<file path="src/rtl/vend_pkg.sv">
// Shared types and helpers for the vending payment controller.
// Holds the state encoding, coin codes and the coin value lookup.
package vend_pkg;

    typedef enum logic [2:0] {
        S_IDLE,
        S_COLLECT,
        S_VEND,
        S_CHANGE,
        S_DONE
    } state_t;

    localparam logic [1:0] COIN_1  = 2'b00;
    localparam logic [1:0] COIN_2  = 2'b01;
    localparam logic [1:0] COIN_5  = 2'b10;
    localparam logic [1:0] COIN_10 = 2'b11;

    function automatic logic [3:0] coin_value(input logic [1:0] code);
        logic [3:0] v;
        v = 4'd1;
        case (code)
            COIN_1:  v = 4'd1;
            COIN_2:  v = 4'd2;
            COIN_5:  v = 4'd5;
            COIN_10: v = 4'd10;
            default: v = 4'd1;
        endcase
        return v;
    endfunction

endpackage

</file>
<file path="src/rtl/change_coin_select.sv">
// Greedy change picker: largest coin not exceeding the amount owed.
// Purely combinational; an owed value of zero maps to the 1-unit code.
module change_coin_select
    import vend_pkg::*;
#(
    parameter int CREDIT_W = 9
) (
    input  logic [CREDIT_W-1:0] owed,
    output logic [1:0]          code
);

    // Pick the biggest denomination that still fits in owed
    always_comb begin
        code = COIN_1;
        if (owed >= CREDIT_W'(10))
            code = COIN_10;
        else if (owed >= CREDIT_W'(5))
            code = COIN_5;
        else if (owed >= CREDIT_W'(2))
            code = COIN_2;
        else
            code = COIN_1;
    end

endmodule

</file>
<file path="src/rtl/vend_payment_ctrl.sv">
// Payment controller: collects coins against a latched price, vends,
// then pays change one coin per handshake. Cancel/timeout refund all.
module vend_payment_ctrl
    import vend_pkg::*;
#(
    parameter int TIMEOUT_CYCLES = 255,
    parameter int CREDIT_W       = 9
) (
    input  logic                clk,
    input  logic                rst,
    input  logic [7:0]          price,
    input  logic                start,
    input  logic                cancel,
    input  logic                coin_valid,
    input  logic [1:0]          coin_code,
    output logic                busy,
    output logic [CREDIT_W-1:0] credit,
    output logic                dispense,
    output logic                chg_valid,
    output logic [1:0]          chg_code,
    input  logic                chg_ready,
    output logic                done
);

    localparam int TW = $clog2(TIMEOUT_CYCLES + 1);
    localparam logic [TW-1:0] T_LAST = TW'(TIMEOUT_CYCLES - 1);

    state_t              state;
    state_t              state_next;
    logic [7:0]          price_q;
    logic [CREDIT_W-1:0] owed;
    logic [TW-1:0]       timer;

    logic [CREDIT_W-1:0] coin_amt;
    logic [CREDIT_W-1:0] credit_sum;
    logic [CREDIT_W-1:0] chg_amt;
    logic [CREDIT_W-1:0] price_ext;
    logic [1:0]          sel_code;
    logic                timed_out;
    logic                abort;
    logic                paid;
    logic                handshake;

    change_coin_select #(.CREDIT_W(CREDIT_W)) u_sel (
        .owed (owed),
        .code (sel_code)
    );

    assign coin_amt   = CREDIT_W'(coin_value(coin_code));
    assign credit_sum = coin_valid ? credit + coin_amt : credit;
    assign chg_amt    = CREDIT_W'(coin_value(sel_code));
    assign price_ext  = CREDIT_W'(price_q);
    assign timed_out  = !coin_valid && (timer == T_LAST);
    assign abort      = cancel || timed_out;
    assign paid       = credit >= price_ext;
    assign handshake  = chg_valid && chg_ready;

    // State register
    always_ff @(posedge clk) begin
        if (rst)
            state <= S_IDLE;
        else
            state <= state_next;
    end

    // Next-state logic and Moore output decode
    always_comb begin
        state_next = state;
        busy       = (state != S_IDLE);
        dispense   = (state == S_VEND);
        chg_valid  = (state == S_CHANGE) && (owed != '0);
        chg_code   = chg_valid ? sel_code : COIN_1;
        done       = (state == S_DONE);
        case (state)
            S_IDLE:
                if (start && price != '0)
                    state_next = S_COLLECT;
            S_COLLECT:
                if (abort)
                    state_next = S_CHANGE;
                else if (paid)
                    state_next = S_VEND;
            S_VEND:
                state_next = S_CHANGE;
            S_CHANGE:
                if (owed == '0)
                    state_next = S_DONE;
            S_DONE:
                state_next = S_IDLE;
            default:
                state_next = S_IDLE;
        endcase
    end

    // Price latch, credit accumulator, change counter and idle timer
    always_ff @(posedge clk) begin
        if (rst) begin
            price_q <= '0;
            credit  <= '0;
            owed    <= '0;
            timer   <= '0;
        end else begin
            case (state)
                S_IDLE: begin
                    if (start && price != '0) begin
                        price_q <= price;
                        credit  <= '0;
                        owed    <= '0;
                        timer   <= '0;
                    end
                end
                S_COLLECT: begin
                    credit <= credit_sum;
                    timer  <= coin_valid ? '0 : timer + TW'(1);
                    if (abort)
                        owed <= credit_sum;
                end
                S_VEND: begin
                    owed <= credit - price_ext;
                end
                S_CHANGE: begin
                    if (handshake)
                        owed <= owed - chg_amt;
                end
                S_DONE: begin
                    credit <= '0;
                    owed   <= '0;
                end
                default: begin
                    owed <= '0;
                end
            endcase
        end
    end

endmodule

</file>
<file path="config.mk">
export PLATFORM = asap7
export DESIGN_NAME = vend_payment_ctrl
export DESIGN_NICKNAME = d
export VERILOG_FILES = /design/src/rtl/vend_pkg.sv /design/src/rtl/change_coin_select.sv /design/src/rtl/vend_payment_ctrl.sv
export SDC_FILE = /design/constraint.sdc
export NUM_CORES = 1
export LEC_CHECK = 0
export ABC_AREA = 1
export BUFFER_PORTS_ARGS = -buffer_cell BUFx2_ASAP7_75t_R
export CORE_AREA = 3 3 11.3 11.5
export CORNER = BC
export CTS_CLUSTER_DIAMETER = 30
export CTS_CLUSTER_SIZE = 8
export DETAILED_ROUTE_END_ITERATION = 10
export DIE_AREA = 0 0 14.3 14.5
export PLACE_DENSITY = 0.88
export SLEW_MARGIN = 20
export SYNTH_ARGS = -nofsm -noshare
export SYNTH_HDL_FRONTEND = slang
export SYNTH_SLANG_ARGS = --single-unit
</file>
<file path="constraint.sdc">
# times in ps, capacitances in fF
create_clock -name clk -period 460 [get_ports clk]
set_input_delay 46 -clock clk [delete_from_list [all_inputs] [get_ports clk]]
set_output_delay 46 -clock clk [all_outputs]
set_load 1 [all_outputs]
</file>
=== Word level (Yosys, flattened, before mapping) ===
Index checks and enable logic that the tools add are counted.

* Bits of input ports: 16
* Register bits: 37

* Muxes and demuxes: 20
* Equal/unequal tests: 16
* Add/subtract/negate cells: 4
* Reduce and logical (&&, ||, !) cells: 20
* $lt $le $gt $ge: 4

{| class="wikitable"
|+ Operator list
! operator !! number
|-
| 2-to-1 mux 9 bit || 4
|-
| case mux 9 bit (4 select lines) || 1
|-
| case mux 4 bit (4 select lines) || 2
|-
| case mux 9 bit (3 select lines) || 1
|-
| 2-to-1 mux 8 bit || 2
|-
| case mux 8 bit (2 select lines) || 1
|-
| 2-to-1 mux 3 bit || 4
|-
| case mux 3 bit (4 select lines) || 1
|-
| adder 9 x 4 -> 9 bit || 1
|-
| >= comparator 9 x 2 -> 1 bit (second input constant) || 1
|-
| >= comparator 9 x 3 -> 1 bit (second input constant) || 1
|-
| >= comparator 9 x 4 -> 1 bit (second input constant) || 1
|-
| >= comparator 9 x 8 -> 1 bit || 1
|-
| zero test 9 bit || 1
|-
| nonzero test 9 bit || 1
|-
| subtractor 9 x 4 -> 9 bit || 1
|-
| subtractor 9 x 8 -> 9 bit || 1
|-
| adder 8 x 1 -> 8 bit (second input constant) || 1
|-
| equality test 2 bit (second input constant) || 4
|-
| equality test 8 bit (second input constant) || 1
|-
| nonzero test 8 bit || 1
|-
| equality test 3 x 2 -> 1 bit (second input constant) || 2
|-
| 2-to-1 mux 2 bit || 3
|-
| != test 2 bit (second input constant) || 3
|-
| 15 further kinds || 24
|}

=== Longest topological paths before layout ===
Gate-level depths: netlist of run 1.

* Depth after elaboration: 9
* Mapped depth: 13
* Mapped depth without buffers: 13

=== Hierarchy ===
From an unflattened synthesis of run 1, not the netlist that was laid out.

* Cells, all modules: 382
* Area total of the unflattened synthesis: 43.390 sq um

{| class="wikitable"
|+ Modules (own cells, without submodules)
! module !! instances !! cells an instance !! area each (sq um)
|-
| vend_payment_ctrl || 1 || 368 || 41.888
|-
| change_coin_select || 1 || 14 || 1.502
|}

=== Worst setup path before layout of run 1 ===
OpenSTA, ideal clock, no wires.

* Kind: register to register
* From: reg credit[0]
* To: reg owed[7]
* Stages on the path, launching flop included: 14
* Clock period less this slack: 262.5 ps
* Setup time: 15.0 ps
* Data arrival time: 247.5 ps
* Path slack: 197.5 ps
* Buffers on the path: 0
* Data required time: 445.0 ps
* Cells stage by stage: DFFHQNx1 -> INVx1 -> NOR2x1 -> FAx1 -> INVx1 -> FAx1 -> NAND3x1 -> AOI21x1 -> AOI21x1 -> OA21x2 -> OAI21x1 -> NAND2x1 -> NOR2x1 -> AOI21x1

* Longest elaborated chain between the ends: 4
* Elaborated cells on any way between the ends: 5
* Classes of those cells: add/sub: 2; mux: 3

{| class="wikitable"
|+ RTL lines
! item !! RTL line !! source
|-
| start, declared || vend_payment_ctrl.sv:17 || <nowiki>output logic [CREDIT_W-1:0] credit,</nowiki>
|-
| start signal, assigned || vend_payment_ctrl.sv:113 || <nowiki>credit <= credit_sum;</nowiki>
|-
| adder 9 x 4 -> 9 bit || vend_payment_ctrl.sv:50 || <nowiki>assign credit_sum = coin_valid ? credit + coin_amt : credit;</nowiki>
|-
| 2-to-1 mux 9 bit || vend_payment_ctrl.sv:50 ||
|-
| 2-to-1 mux 9 bit || vend_payment_ctrl.sv:115 || <nowiki>if (abort)</nowiki>
|-
| case mux 9 bit (4 select lines) (*) || vend_payment_ctrl.sv:103 || <nowiki>case (state)</nowiki>
|-
| end signal, assigned || vend_payment_ctrl.sv:116 || <nowiki>owed <= credit_sum;</nowiki>
|-
| end signal, assigned || vend_payment_ctrl.sv:119 || <nowiki>owed <= credit - price_ext;</nowiki>
|-
| end signal, assigned || vend_payment_ctrl.sv:123 || <nowiki>owed <= owed - chg_amt;</nowiki>
|-
| end, declared || vend_payment_ctrl.sv:31 || <nowiki>logic [CREDIT_W-1:0] owed;</nowiki>
|}

Every way passes the cells marked *; elsewhere a longest branch is shown, timed or not. The select of a mux whose other input is x is not followed.
A chain may end at the register's enable or synchronous reset.

=== Worst setup path after layout of run 1 ===
* From: reg state[1]
* To: out chg_code[1]

* Longest elaborated chain between the ends: 3

{| class="wikitable"
|+ RTL lines
! item !! RTL line !! source
|-
| start, declared || vend_payment_ctrl.sv:28 || <nowiki>state_t state;</nowiki>
|-
| start signal, assigned || vend_payment_ctrl.sv:63 || <nowiki>state <= state_next;</nowiki>
|-
| equality test 3 x 2 -> 1 bit || vend_payment_ctrl.sv:71 || <nowiki>chg_valid = (state == S_CHANGE) && (owed != '0);</nowiki>
|-
| logical AND 1 bit || vend_payment_ctrl.sv:71 ||
|-
| 2-to-1 mux 2 bit || vend_payment_ctrl.sv:72 || <nowiki>chg_code = chg_valid ? sel_code : COIN_1;</nowiki>
|-
| end, declared || vend_payment_ctrl.sv:20 || <nowiki>output logic [1:0] chg_code,</nowiki>
|}

No other way between the ends.

==> results.toml, run 1 <==
[hold_path]
hold_path.class = "in2reg"

[pwr]
p_int_w = 0.000262
power_leakage_nw = 28.2
power.density_mw_per_mm2 = 10300
power_frac_comb_pct = 52.2
p_clk_share_pct = 14.0
power_switching_w = 0.000213
p_sw_share_pct = 44.9
power_w = 0.000475
seqPwrFrac_pct = 33.8
vdd_drop_max_v = 0.00265

[routing]
routed_via_density = 6.72
m4_wirelength_microns = 90
drt_iter0_drc = 50
drc = 0
dr.pass1.iters = 4
wl_m3_microns = 409
ant_nets = 0
routedWlPerCell_microns = 1.74
routed_wl_microns = 804
dr_total_vias = 3098
wl_m2_microns = 276

[worst_setup_path]
critPathKind = "reg2out"
cp_max_fo = 11
cp-start-kind = "register"
worst-endpoint-arrival_ps = 242
required_ps = 414
endpoint_kind = "primary output"

[clock_network]
cts_setup_buffers = 0
cts.sinks = 37
cts_tree = "built"
cts-hold-fix-buffers = 0
cts_resized = 0
clk_latency_ps = 40
cts_buffer_depth = 2
htreeDepth = 2
cts.clk_slew.worst_paths_ps = 27
cts_buffers = 5
root_buffer = "BUFx2"

[timing]
worst_pin_slew_ps = 146
holdWs_ps = 22.4
maxSlewViolCount = 0
maxSlewHeadroom_pct = 54.4
clock.fmax_ghz = 3.47
setup-tns-final_ps = 0
final_hold_viol_count = 0
rsz0062_at_grt = "no"
fin_skew_ps = 4.00
fin_crit_ps = 288
period_share_pct = 62.6
finalSetupViolCount = 0

[synth]
synth.avg_cell_area_sq_um = 0.114
yosys.area.top_type = "DFFHQNx1"
yosysUniqueCellTypes = 35
yosys.area.top_type_share_pct = 25.2
syn_area_sq_um = 42.7
synthCells = 375
ys_ff_latch = 37
yosysSeqAreaShare_pct = 25.2
yosysWarnings = 1
synthTopCellsByArea = "DFFHQNx1 (25%), AOI21x1 (10%), NOR2x1 (9.4%)"
synth_fp_nets = 393

[place]
place_congestion = 0.518
io_buffers = 30
place_area_sq_um = 45.5
dp_hpwl_microns = 679

[cells_and_area]
fin_area_sq_um = 46.2
area_delta_synth_final_pct = 8.02
layout-drive-gt1-share_pct = 26.7
nets = 418
final_cell_mix = "INVx1 (56), NOR2x1 (46), AOI21x1 (38)"
mostFrequentLayoutCell = "INVx1"
diodes = 0
fin_util_pct = 69.0

[floorplan]
ioPinCount = 31
core_sq_um = 66.9
std_cell_rows = 30
die_h_microns = 14.5
initial_core_util_pct = 63.9
die_w_microns = 14.3
dieArea_sq_um = 207

[grt]
grt_pass1_wl_microns = 1360
grt-ovfl-total = 0
grt_max_degree = 24
first_global_vias = 3001
grt_usage_pct = 4.88

[job]
drv_cap = 0

[run_status]
outcome = "finished, final reports clean"
## sequential cells by signal, summed over array words and instances, names as in the netlist
| register | flops |
|---|---|
| state | 3 |
| timer | 8 |
| price_q | 8 |
| owed | 9 |
| credit | 9 |
## critical path, cell delays in order (launching register included)
cell      delay [ps]
DFFHQNx1          48
INVx1             25
AND3x1            57
AND2x2            30
INVx1             13
AOI21x1           11
BUFx2             15
## area by class of cell
class	count	area (sq um)
fillers	347	20.8
well taps	60	1.75
repair buffers	30	2.19
clock inverters	1	0.0729
multi-input cells	265	28.0
flip-flops and latches	37	10.8
clock buffers	7	0.554
inverters	61	2.83
## path summary, 6_finish.rpt
path | startpoint | end | slack [ps] | cells after the start
min | rst | owed[0]$_SDFFE_PP0P_ | 22 | 2
max reg2reg | credit[0]$_SDFFE_PP0P_ | owed[7]$_SDFFE_PP0P_ | 179 | 13
max | state[1]$_SDFFE_PP0P_ | chg_code[1] | 172 | 6
min reg2reg | timer[7]$_SDFFE_PP0P_ | timer[7]$_SDFFE_PP0P_ | 46 | 3
## power by group through the flow
stage | registers (W) | clock network, W | logic [W]
after floorplan | 0.000162 | 0 | 0.000228
after global placement | 0.000165 | 0 | 0.000244
after detailed placement | 0.000166 | 0 | 0.000248
after CTS | 0.000161 | 0.0000666 | 0.000249
after global routing | 0.000162 | 0.0000698 | 0.000261
final | 0.000161 | 0.0000663 | 0.000248
## cells by family (layout without fill, tap and decap cells)
| group | Yosys count | after routing | synth area share (%) |
|---|---|---|---|
| AND/OR/NAND/NOR | 139 | 139 | 31.9 |
| AO/OA/AOI/OAI | 118 | 118 | 30.5 |
| buffers and inverters | 73 | 99 | 9.28 |
| flip-flops | 37 | 37 | 25.2 |
| XOR/XNOR | 5 | 5 | 1.88 |
| adder cells (fa/ha/maj) | 3 | 3 | 1.26 |
## stage by stage
stage / instances / worst slack, ps
after floorplan: 375 / 197
after global placement: 453 / 189
after detailed placement: 453 / 182
after CTS: 461 / 172
after global routing: 461 / 160
final: 461 / 172
## routing by layer
layer	global-route usage (%)	vias up	part of all wire, %
M7	0	-	0
M6	0	0	0
M5	1.33	0	3.5
M4	2.30	27	11
M3	10.2	156	51
M2	9.64	1638	34
M1	-	1277	-
## synthesized netlist by cell type, drive strengths merged
library cell / n
DFFHQN: 37
BUF: 12
MAJ: 1
AND3: 14
OA211: 8
AOI22: 1
OAI21: 30
OR4: 10
XOR2: 2
AOI211: 2
INV: 61
XNOR2: 3
AND4: 1
AOI21: 38
OR2: 1
OA21: 14
NAND2: 29
NOR3: 3
FA: 2
NAND3: 6
NOR2: 51
AND2: 23
OR5: 1
AO32: 1
AO21: 24
(Power assumes the default switching activity.)
==> inputs of run 2 (changes only) <==
--- a/config.mk
+++ b/config.mk
@@ -7,13 +7,13 @@
 export LEC_CHECK = 0
 export ABC_AREA = 1
 export BUFFER_PORTS_ARGS = -buffer_cell BUFx2_ASAP7_75t_R
-export CORE_AREA = 3 3 11.3 11.5
+export CORE_AREA = 3 3 12 12.2
 export CORNER = BC
 export CTS_CLUSTER_DIAMETER = 30
 export CTS_CLUSTER_SIZE = 8
 export DETAILED_ROUTE_END_ITERATION = 10
-export DIE_AREA = 0 0 14.3 14.5
-export PLACE_DENSITY = 0.88
+export DIE_AREA = 0 0 15 15.2
+export PLACE_DENSITY = 0.8
 export SLEW_MARGIN = 20
 export SYNTH_ARGS = -nofsm -noshare
 export SYNTH_HDL_FRONTEND = slang
==> constraint.sdc (replaced) <==
# times in ps, capacitances in fF
create_clock -name clk -period 260 [get_ports clk]
set_input_delay 26 -clock clk [delete_from_list [all_inputs] [get_ports clk]]
set_output_delay 26 -clock clk [all_outputs]
set_load 1 [all_outputs]
==> results.toml, run 2 (synthesized netlist as in run 1, its figures left out) <==
[timing]
maxSlewHeadroom_pct = 78.1
clock.fmax_ghz = 4.00
worst_pin_slew_ps = 70.2
worst_slack_ps = 10.0
final_hold_viol_count = 0
setup-tns-final_ps = 0
period_share_pct = 96.1
maxSlewViolCount = 0
fin_crit_ps = 250
fin_skew_ps = 3.34
finalSetupViolCount = 0

[pwr]
power_switching_w = 0.000381
seqPwrFrac_pct = 32.4
vdd_drop_max_v = 0.00470
power.density_mw_per_mm2 = 18200
p_sw_share_pct = 43.7
power_leakage_nw = 30.0
p_int_w = 0.000490
power_frac_comb_pct = 55.0
p_clk_share_pct = 12.6

[grt]
grt_pass1_wl_microns = 1350
grt_usage_pct = 4.43
grt_max_degree = 23
m4_usage_pct = 2.30
first_global_vias = 2851
grt-ovfl-total = 0
grt.busiest_layer = "M2"
gr-usage-m3_pct = 8.68
grt_use_m2_pct = 9.46

[routing]
m4_wirelength_microns = 90
routed_via_density = 6.45
wl_m3_microns = 404
ant_nets = 0
routed_wl_microns = 829
wl_m2_microns = 313
drc = 0
dr.pass1.iters = 2
dr_total_vias = 3101
drt_iter0_drc = 47
routedWlPerCell_microns = 1.72

[run_status]
outcome = "finished, final reports clean"

[cells_and_area]
final_cells = 481
final_cell_mix = "INVx1 (53), NOR2x1 (46), AOI21x1 (38)"
diodes = 0
fin_area_sq_um = 47.8
layout-drive-gt1-share_pct = 30.4
area_delta_synth_final_pct = 11.8
largest_registers = "credit: 9 flops, owed: 9 flops"
mostFrequentLayoutCell = "INVx1"
nets = 433

[floorplan]
die_h_microns = 15.2
initial_core_util_pct = 53.5
die_w_microns = 15
std_cell_rows = 33
core_sq_um = 79.9
ioPinCount = 31
dieArea_sq_um = 228

[worst_setup_path]
r2r-end = "owed[7]$_SDFFE_PP0P_"
cp-start-kind = "register"
required_ps = 234
endpoint_kind = "primary output"
worst-endpoint-arrival_ps = 224
cp_max_fo = 6
r2r-start = "credit[0]$_SDFFE_PP0P_"
reg2reg_depth = 13
ff2ff_setup_slack_ps = 11
critPathKind = "reg2out"

[job]
drv_cap = 0

[clock_network]
cts_buffer_depth = 2
cts_buffers = 5
root_buffer = "BUFx2"
cts.clk_slew.worst_paths_ps = 23
clk_latency_ps = 39
cts.sinks = 37
htreeDepth = 2
cts-hold-fix-buffers = 0
cts_tree = "built"

[hold_path]
worstHoldPathCells = 2
min_to = "owed[0]$_SDFFE_PP0P_"
hold_start = "rst"
hold_path.class = "in2reg"

[place]
io_buffers = 30
place_congestion = 0.519
post-place-cells = 467
place_ws_ps = 11.6
dp_hpwl_microns = 689
place_area_sq_um = 46.5
run 2: cell count changes in the layout (fill, tap and decap cells not counted):
cell      before  now
AND2x2        23   22
AND2x4         0    1
BUFx3          0   14
BUFx6f         0    1
DFFHQNx1      37   35
DFFHQNx2       0    2
INVx1         56   53
INVx2          3    6
INVx3          1    0
run 2: per-layer routing:
metal / share of wire [%] / vias to the layer above
M1: - / 1306
M2: 38 / 1648
M3: 49 / 127
M4: 11 / 20
M5: 2.4 / 0
M6: 0 / 0
M7: 0 / -
run 2: cell type report:
class	count	area [sq um]
Multi-Input combinational cell	265	28.0
Fill cell	400	32.1
Clock buffer	7	0.554
Inverter	61	2.87
Sequential cell	37	10.8
Tap cell	66	1.92
Timing Repair Buffer	45	3.56
run 2: through the flow:
| step | utilization [%] | total power [W] | hold WS (ps) |
|---|---|---|---|
| 2_1_floorplan | - | 0.000690 | 42.6 |
| 3_3_place_gp | 58.2 | 0.000735 | 45.5 |
| 3_5_place_dp | 58.2 | 0.000741 | 46.6 |
| 4_1_cts | 58.9 | 0.000845 | 4.12 |
| 5_1_grt | 59.8 | 0.000904 | 2.24 |
| 6_report | 59.8 | 0.000871 | 4.50 |
run 2: worst max path at each step:
stage / startpoint / to / slack [ps] / cells past startpoint
6_report: owed[1]$_SDFFE_PP0P_ / chg_code[1] / 10 / 9
5_1_grt: owed[1]$_SDFFE_PP0P_ / chg_code[1] / -2 / 9
4_1_cts: owed[3]$_SDFFE_PP0P_ / chg_code[1] / 2 / 8
3_5_place_dp: credit[0]$_SDFFE_PP0P_ / state[2]$_SDFFE_PP0P_ / 12 / 13
3_3_place_gp: credit[0]$_SDFFE_PP0P_ / owed[7]$_SDFFE_PP0P_ / 15 / 13
2_1_floorplan: credit[0]$_SDFFE_PP0P_ / owed[7]$_SDFFE_PP0P_ / 6 / 13
run 2: critical path, stage by stage, from the launching register on:
cell and delay (ps):
DFFHQNx2 55, AOI21x1 17, INVx2 7, OAI21x1 8
AOI21x1 17, NAND3x1 26, AND2x4 21, INVx2 8
AOI21x1 9, BUFx2 14
run 2: timing repair:
| item | CTS | global route |
|---|---|---|
| gates resized for setup | 1 | 4 |
| pin swaps | 0 | 4 |
| gates cloned | 0 | 0 |
| setup buffers | 0 | 7 |
| endpoints found under the setup margin | 1 | 1 |
| hold endpoints to repair | 0 | 0 |
run 2: power groups by stage:
| stage | Sequential, W | Clock (W) | Combinational [W] |
|---|---|---|---|
| 2_1_floorplan | 0.000287 | 0 | 0.000403 |
| 3_3_place_gp | 0.000290 | 0 | 0.000446 |
| 3_5_place_dp | 0.000290 | 0 | 0.000451 |
| 4_1_cts | 0.000282 | 0.000111 | 0.000452 |
| 5_1_grt | 0.000284 | 0.000118 | 0.000503 |
| 6_report | 0.000282 | 0.000110 | 0.000479 |
==> inputs of run 3 (changes only) <==
--- a/config.mk
+++ b/config.mk
@@ -6,7 +6,7 @@
 export NUM_CORES = 1
 export LEC_CHECK = 0
 export ABC_AREA = 1
-export BUFFER_PORTS_ARGS = -buffer_cell BUFx2_ASAP7_75t_R
+export BUFFER_PORTS_ARGS = -buffer_cell BUFx4_ASAP7_75t_R
 export CORE_AREA = 3 3 12 12.2
 export CORNER = BC
 export CTS_CLUSTER_DIAMETER = 30
==> results.toml, run 3 (synthesized netlist as in run 1, its figures left out) <==
[run_status]
outcome = "finished, final reports clean"

[cells_and_area]
layout-drive-gt1-share_pct = 30.6
multi_input_area_sq_um = 28.0
diodes = 0
fillers = 419
final_cell_mix = "INVx1 (53), NOR2x1 (46), AOI21x1 (38)"
final_cells = 481
mostFrequentLayoutCell = "INVx1"
area_delta_synth_final_pct = 13.7
largest_registers = "credit: 9 flops, owed: 9 flops"
regArea_sq_um = 10.8
nets = 433
fin_util_pct = 60.9

[timing]
clock.fmax_ghz = 3.98
fin_crit_ps = 251
maxSlewHeadroom_pct = 77.9
holdWs_ps = 3.24
maxSlewViolCount = 0
worst_pin_slew_ps = 70.8
rsz0062_at_grt = "yes"
period_share_pct = 96.6
final_hold_viol_count = 0
worst_slack_ps = 8.97
fin_skew_ps = 3.21
finalSetupViolCount = 0

[worst_setup_path]
worstPathCellList = "INVx1 -> AND3x1 -> BUFx3 -> INVx1 -> NOR2x1 -> BUFx4"
required_ps = 234
worst-endpoint-arrival_ps = 225
critPathTopFamily = "buffers and inverters"
cp_slowest_cell = "DFFHQNx1"
endpoint_kind = "primary output"
r2r-start = "credit[0]$_SDFFE_PP0P_"
worst-path-buf-inv = 4
cp-startpoint = "state[1]$_SDFFE_PP0P_"
slowest_delay_ps = 47
cp_common_cell = "INVx1"
cp_max_fo = 8
cp-start-kind = "register"
critPathKind = "reg2out"

[clock_network]
cts.clk_slew.worst_paths_ps = 25
cts_buffers = 5
htreeDepth = 2
root_buffer = "BUFx2"
clk_latency_ps = 39
cts.sinks = 37
cts_tree = "built"
cts_buffer_depth = 2

[grt]
grt_pass1_wl_microns = 1360
grt_use_m2_pct = 9.27
first_global_vias = 2936
grt_usage_pct = 4.44
grt-ovfl-total = 0
m4_usage_pct = 2.30
grt.busiest_layer = "M2"
gr-usage-m3_pct = 8.93
grt_max_degree = 23

[place]
dp_hpwl_microns = 691
place_congestion = 0.522
place_ws_ps = 11.2
post-place-cells = 467
io_buffers = 30

[routing]
routed_via_density = 6.42
drc = 0
ant_nets = 0
routedWlPerCell_microns = 1.71
dr.pass1.iters = 3
dr_total_vias = 3090
drt_iter0_drc = 56
routed_wl_microns = 821

[pwr]
vdd_drop_max_v = 0.00417
p_int_w = 0.000492
power.density_mw_per_mm2 = 17900
power_switching_w = 0.000378
p_sw_share_pct = 43.5
seqPwrFrac_pct = 32.2
p_clk_share_pct = 12.6
power_frac_comb_pct = 55.1
power_leakage_nw = 31.0

[job]
drv_cap = 0

[floorplan]
initial_core_util_pct = 53.5
die_h_microns = 15.2
dieArea_sq_um = 228
ioPinCount = 31
std_cell_rows = 33
die_w_microns = 15
core_sq_um = 79.9

[hold_path]
hold_path.class = "in2reg"
hold_start = "rst"
-- run 3: changes by cell type in the layout (fill, tap and decap cells not counted) --
| cell | change |
|---|---|
| BUFx2 | -30 |
| BUFx4 | +29 |
| AND2x2 | +1 |
| AND2x4 | -1 |
| DFFHQNx1 | -1 |
| BUFx4f | +1 |
| DFFHQNx2 | +1 |
-- run 3: cell type report --
type	instances	area share, %
tap	66	3.96
inverter	61	5.91
timing repair buffer	45	9.15
multi-input combinational	265	57.6
clock buffer	7	1.14
sequential	37	22.3
-- run 3: through the flow --
stage / cell area [sq um] / TNS (ps) / total power [W]
5_1_grt: 48.6 / -1.93 / 0.000903
4_1_cts: 48.1 / 0 / 0.000857
6_report: 48.6 / 0 / 0.000871
2_1_floorplan: 42.7 / 0 / 0.000690
3_5_place_dp: 47.4 / 0 / 0.000748
3_3_place_gp: 47.4 / 0 / 0.000743
-- run 3: worst paths after layout --
path / end / slack, ps / cells past startpoint
worst max register to register: owed[7]$_SDFFE_PP0P_ / 11 / 13
worst min-delay path: owed[0]$_SDFFE_PP0P_ / 3 / 2
worst min register to register: timer[7]$_SDFFE_PP0P_ / 47 / 3
worst max-delay path: chg_code[0] / 9 / 6
-- run 3: worst register-to-register path, stage delays in order, from the launching register on --
cell      delay, ps
DFFHQNx1         45
INVx2            12
NOR2x1           13
FAx1             18
INVx1            19
FAx1             24
NAND3x1          26
AOI21x1          15
AOI21x1          15
OA21x2           19
OAI21x1           7
NAND2x1          10
NOR2x1           10
AOI21x1           9
-- run 3: metal layers --
| layer | vias to the layer above | wire length [microns] | share of wire, % |
|---|---|---|---|
| M1 | 1306 | - | - |
| M7 | - | 0 | 0 |
| M3 | 113 | 403 | 49 |
| M2 | 1650 | 311 | 38 |
| M5 | 0 | 19 | 2.3 |
| M4 | 21 | 87 | 11 |
| M6 | 0 | 0 | 0 |
-- run 3: power groups by stage --
stage	clock (W)	sequential (W)	combinational (W)
global placement	0	0.000289	0.000453
CTS	0.000111	0.000281	0.000464
detailed placement	0	0.000290	0.000458
global route	0.000117	0.000282	0.000504
finish	0.000110	0.000281	0.000480
floorplan	0	0.000287	0.000403
-- run 3: repair_timing --
| item | in CTS | in global routing |
|---|---|---|
| setup endpoints to repair | 1 | 2 |
| cloned | 0 | 0 |
| pin swaps | 0 | 10 |
| gates resized for setup | 3 | 3 |
| setup buffers | 2 | 5 |
| hold buffers | 0 | 0 |
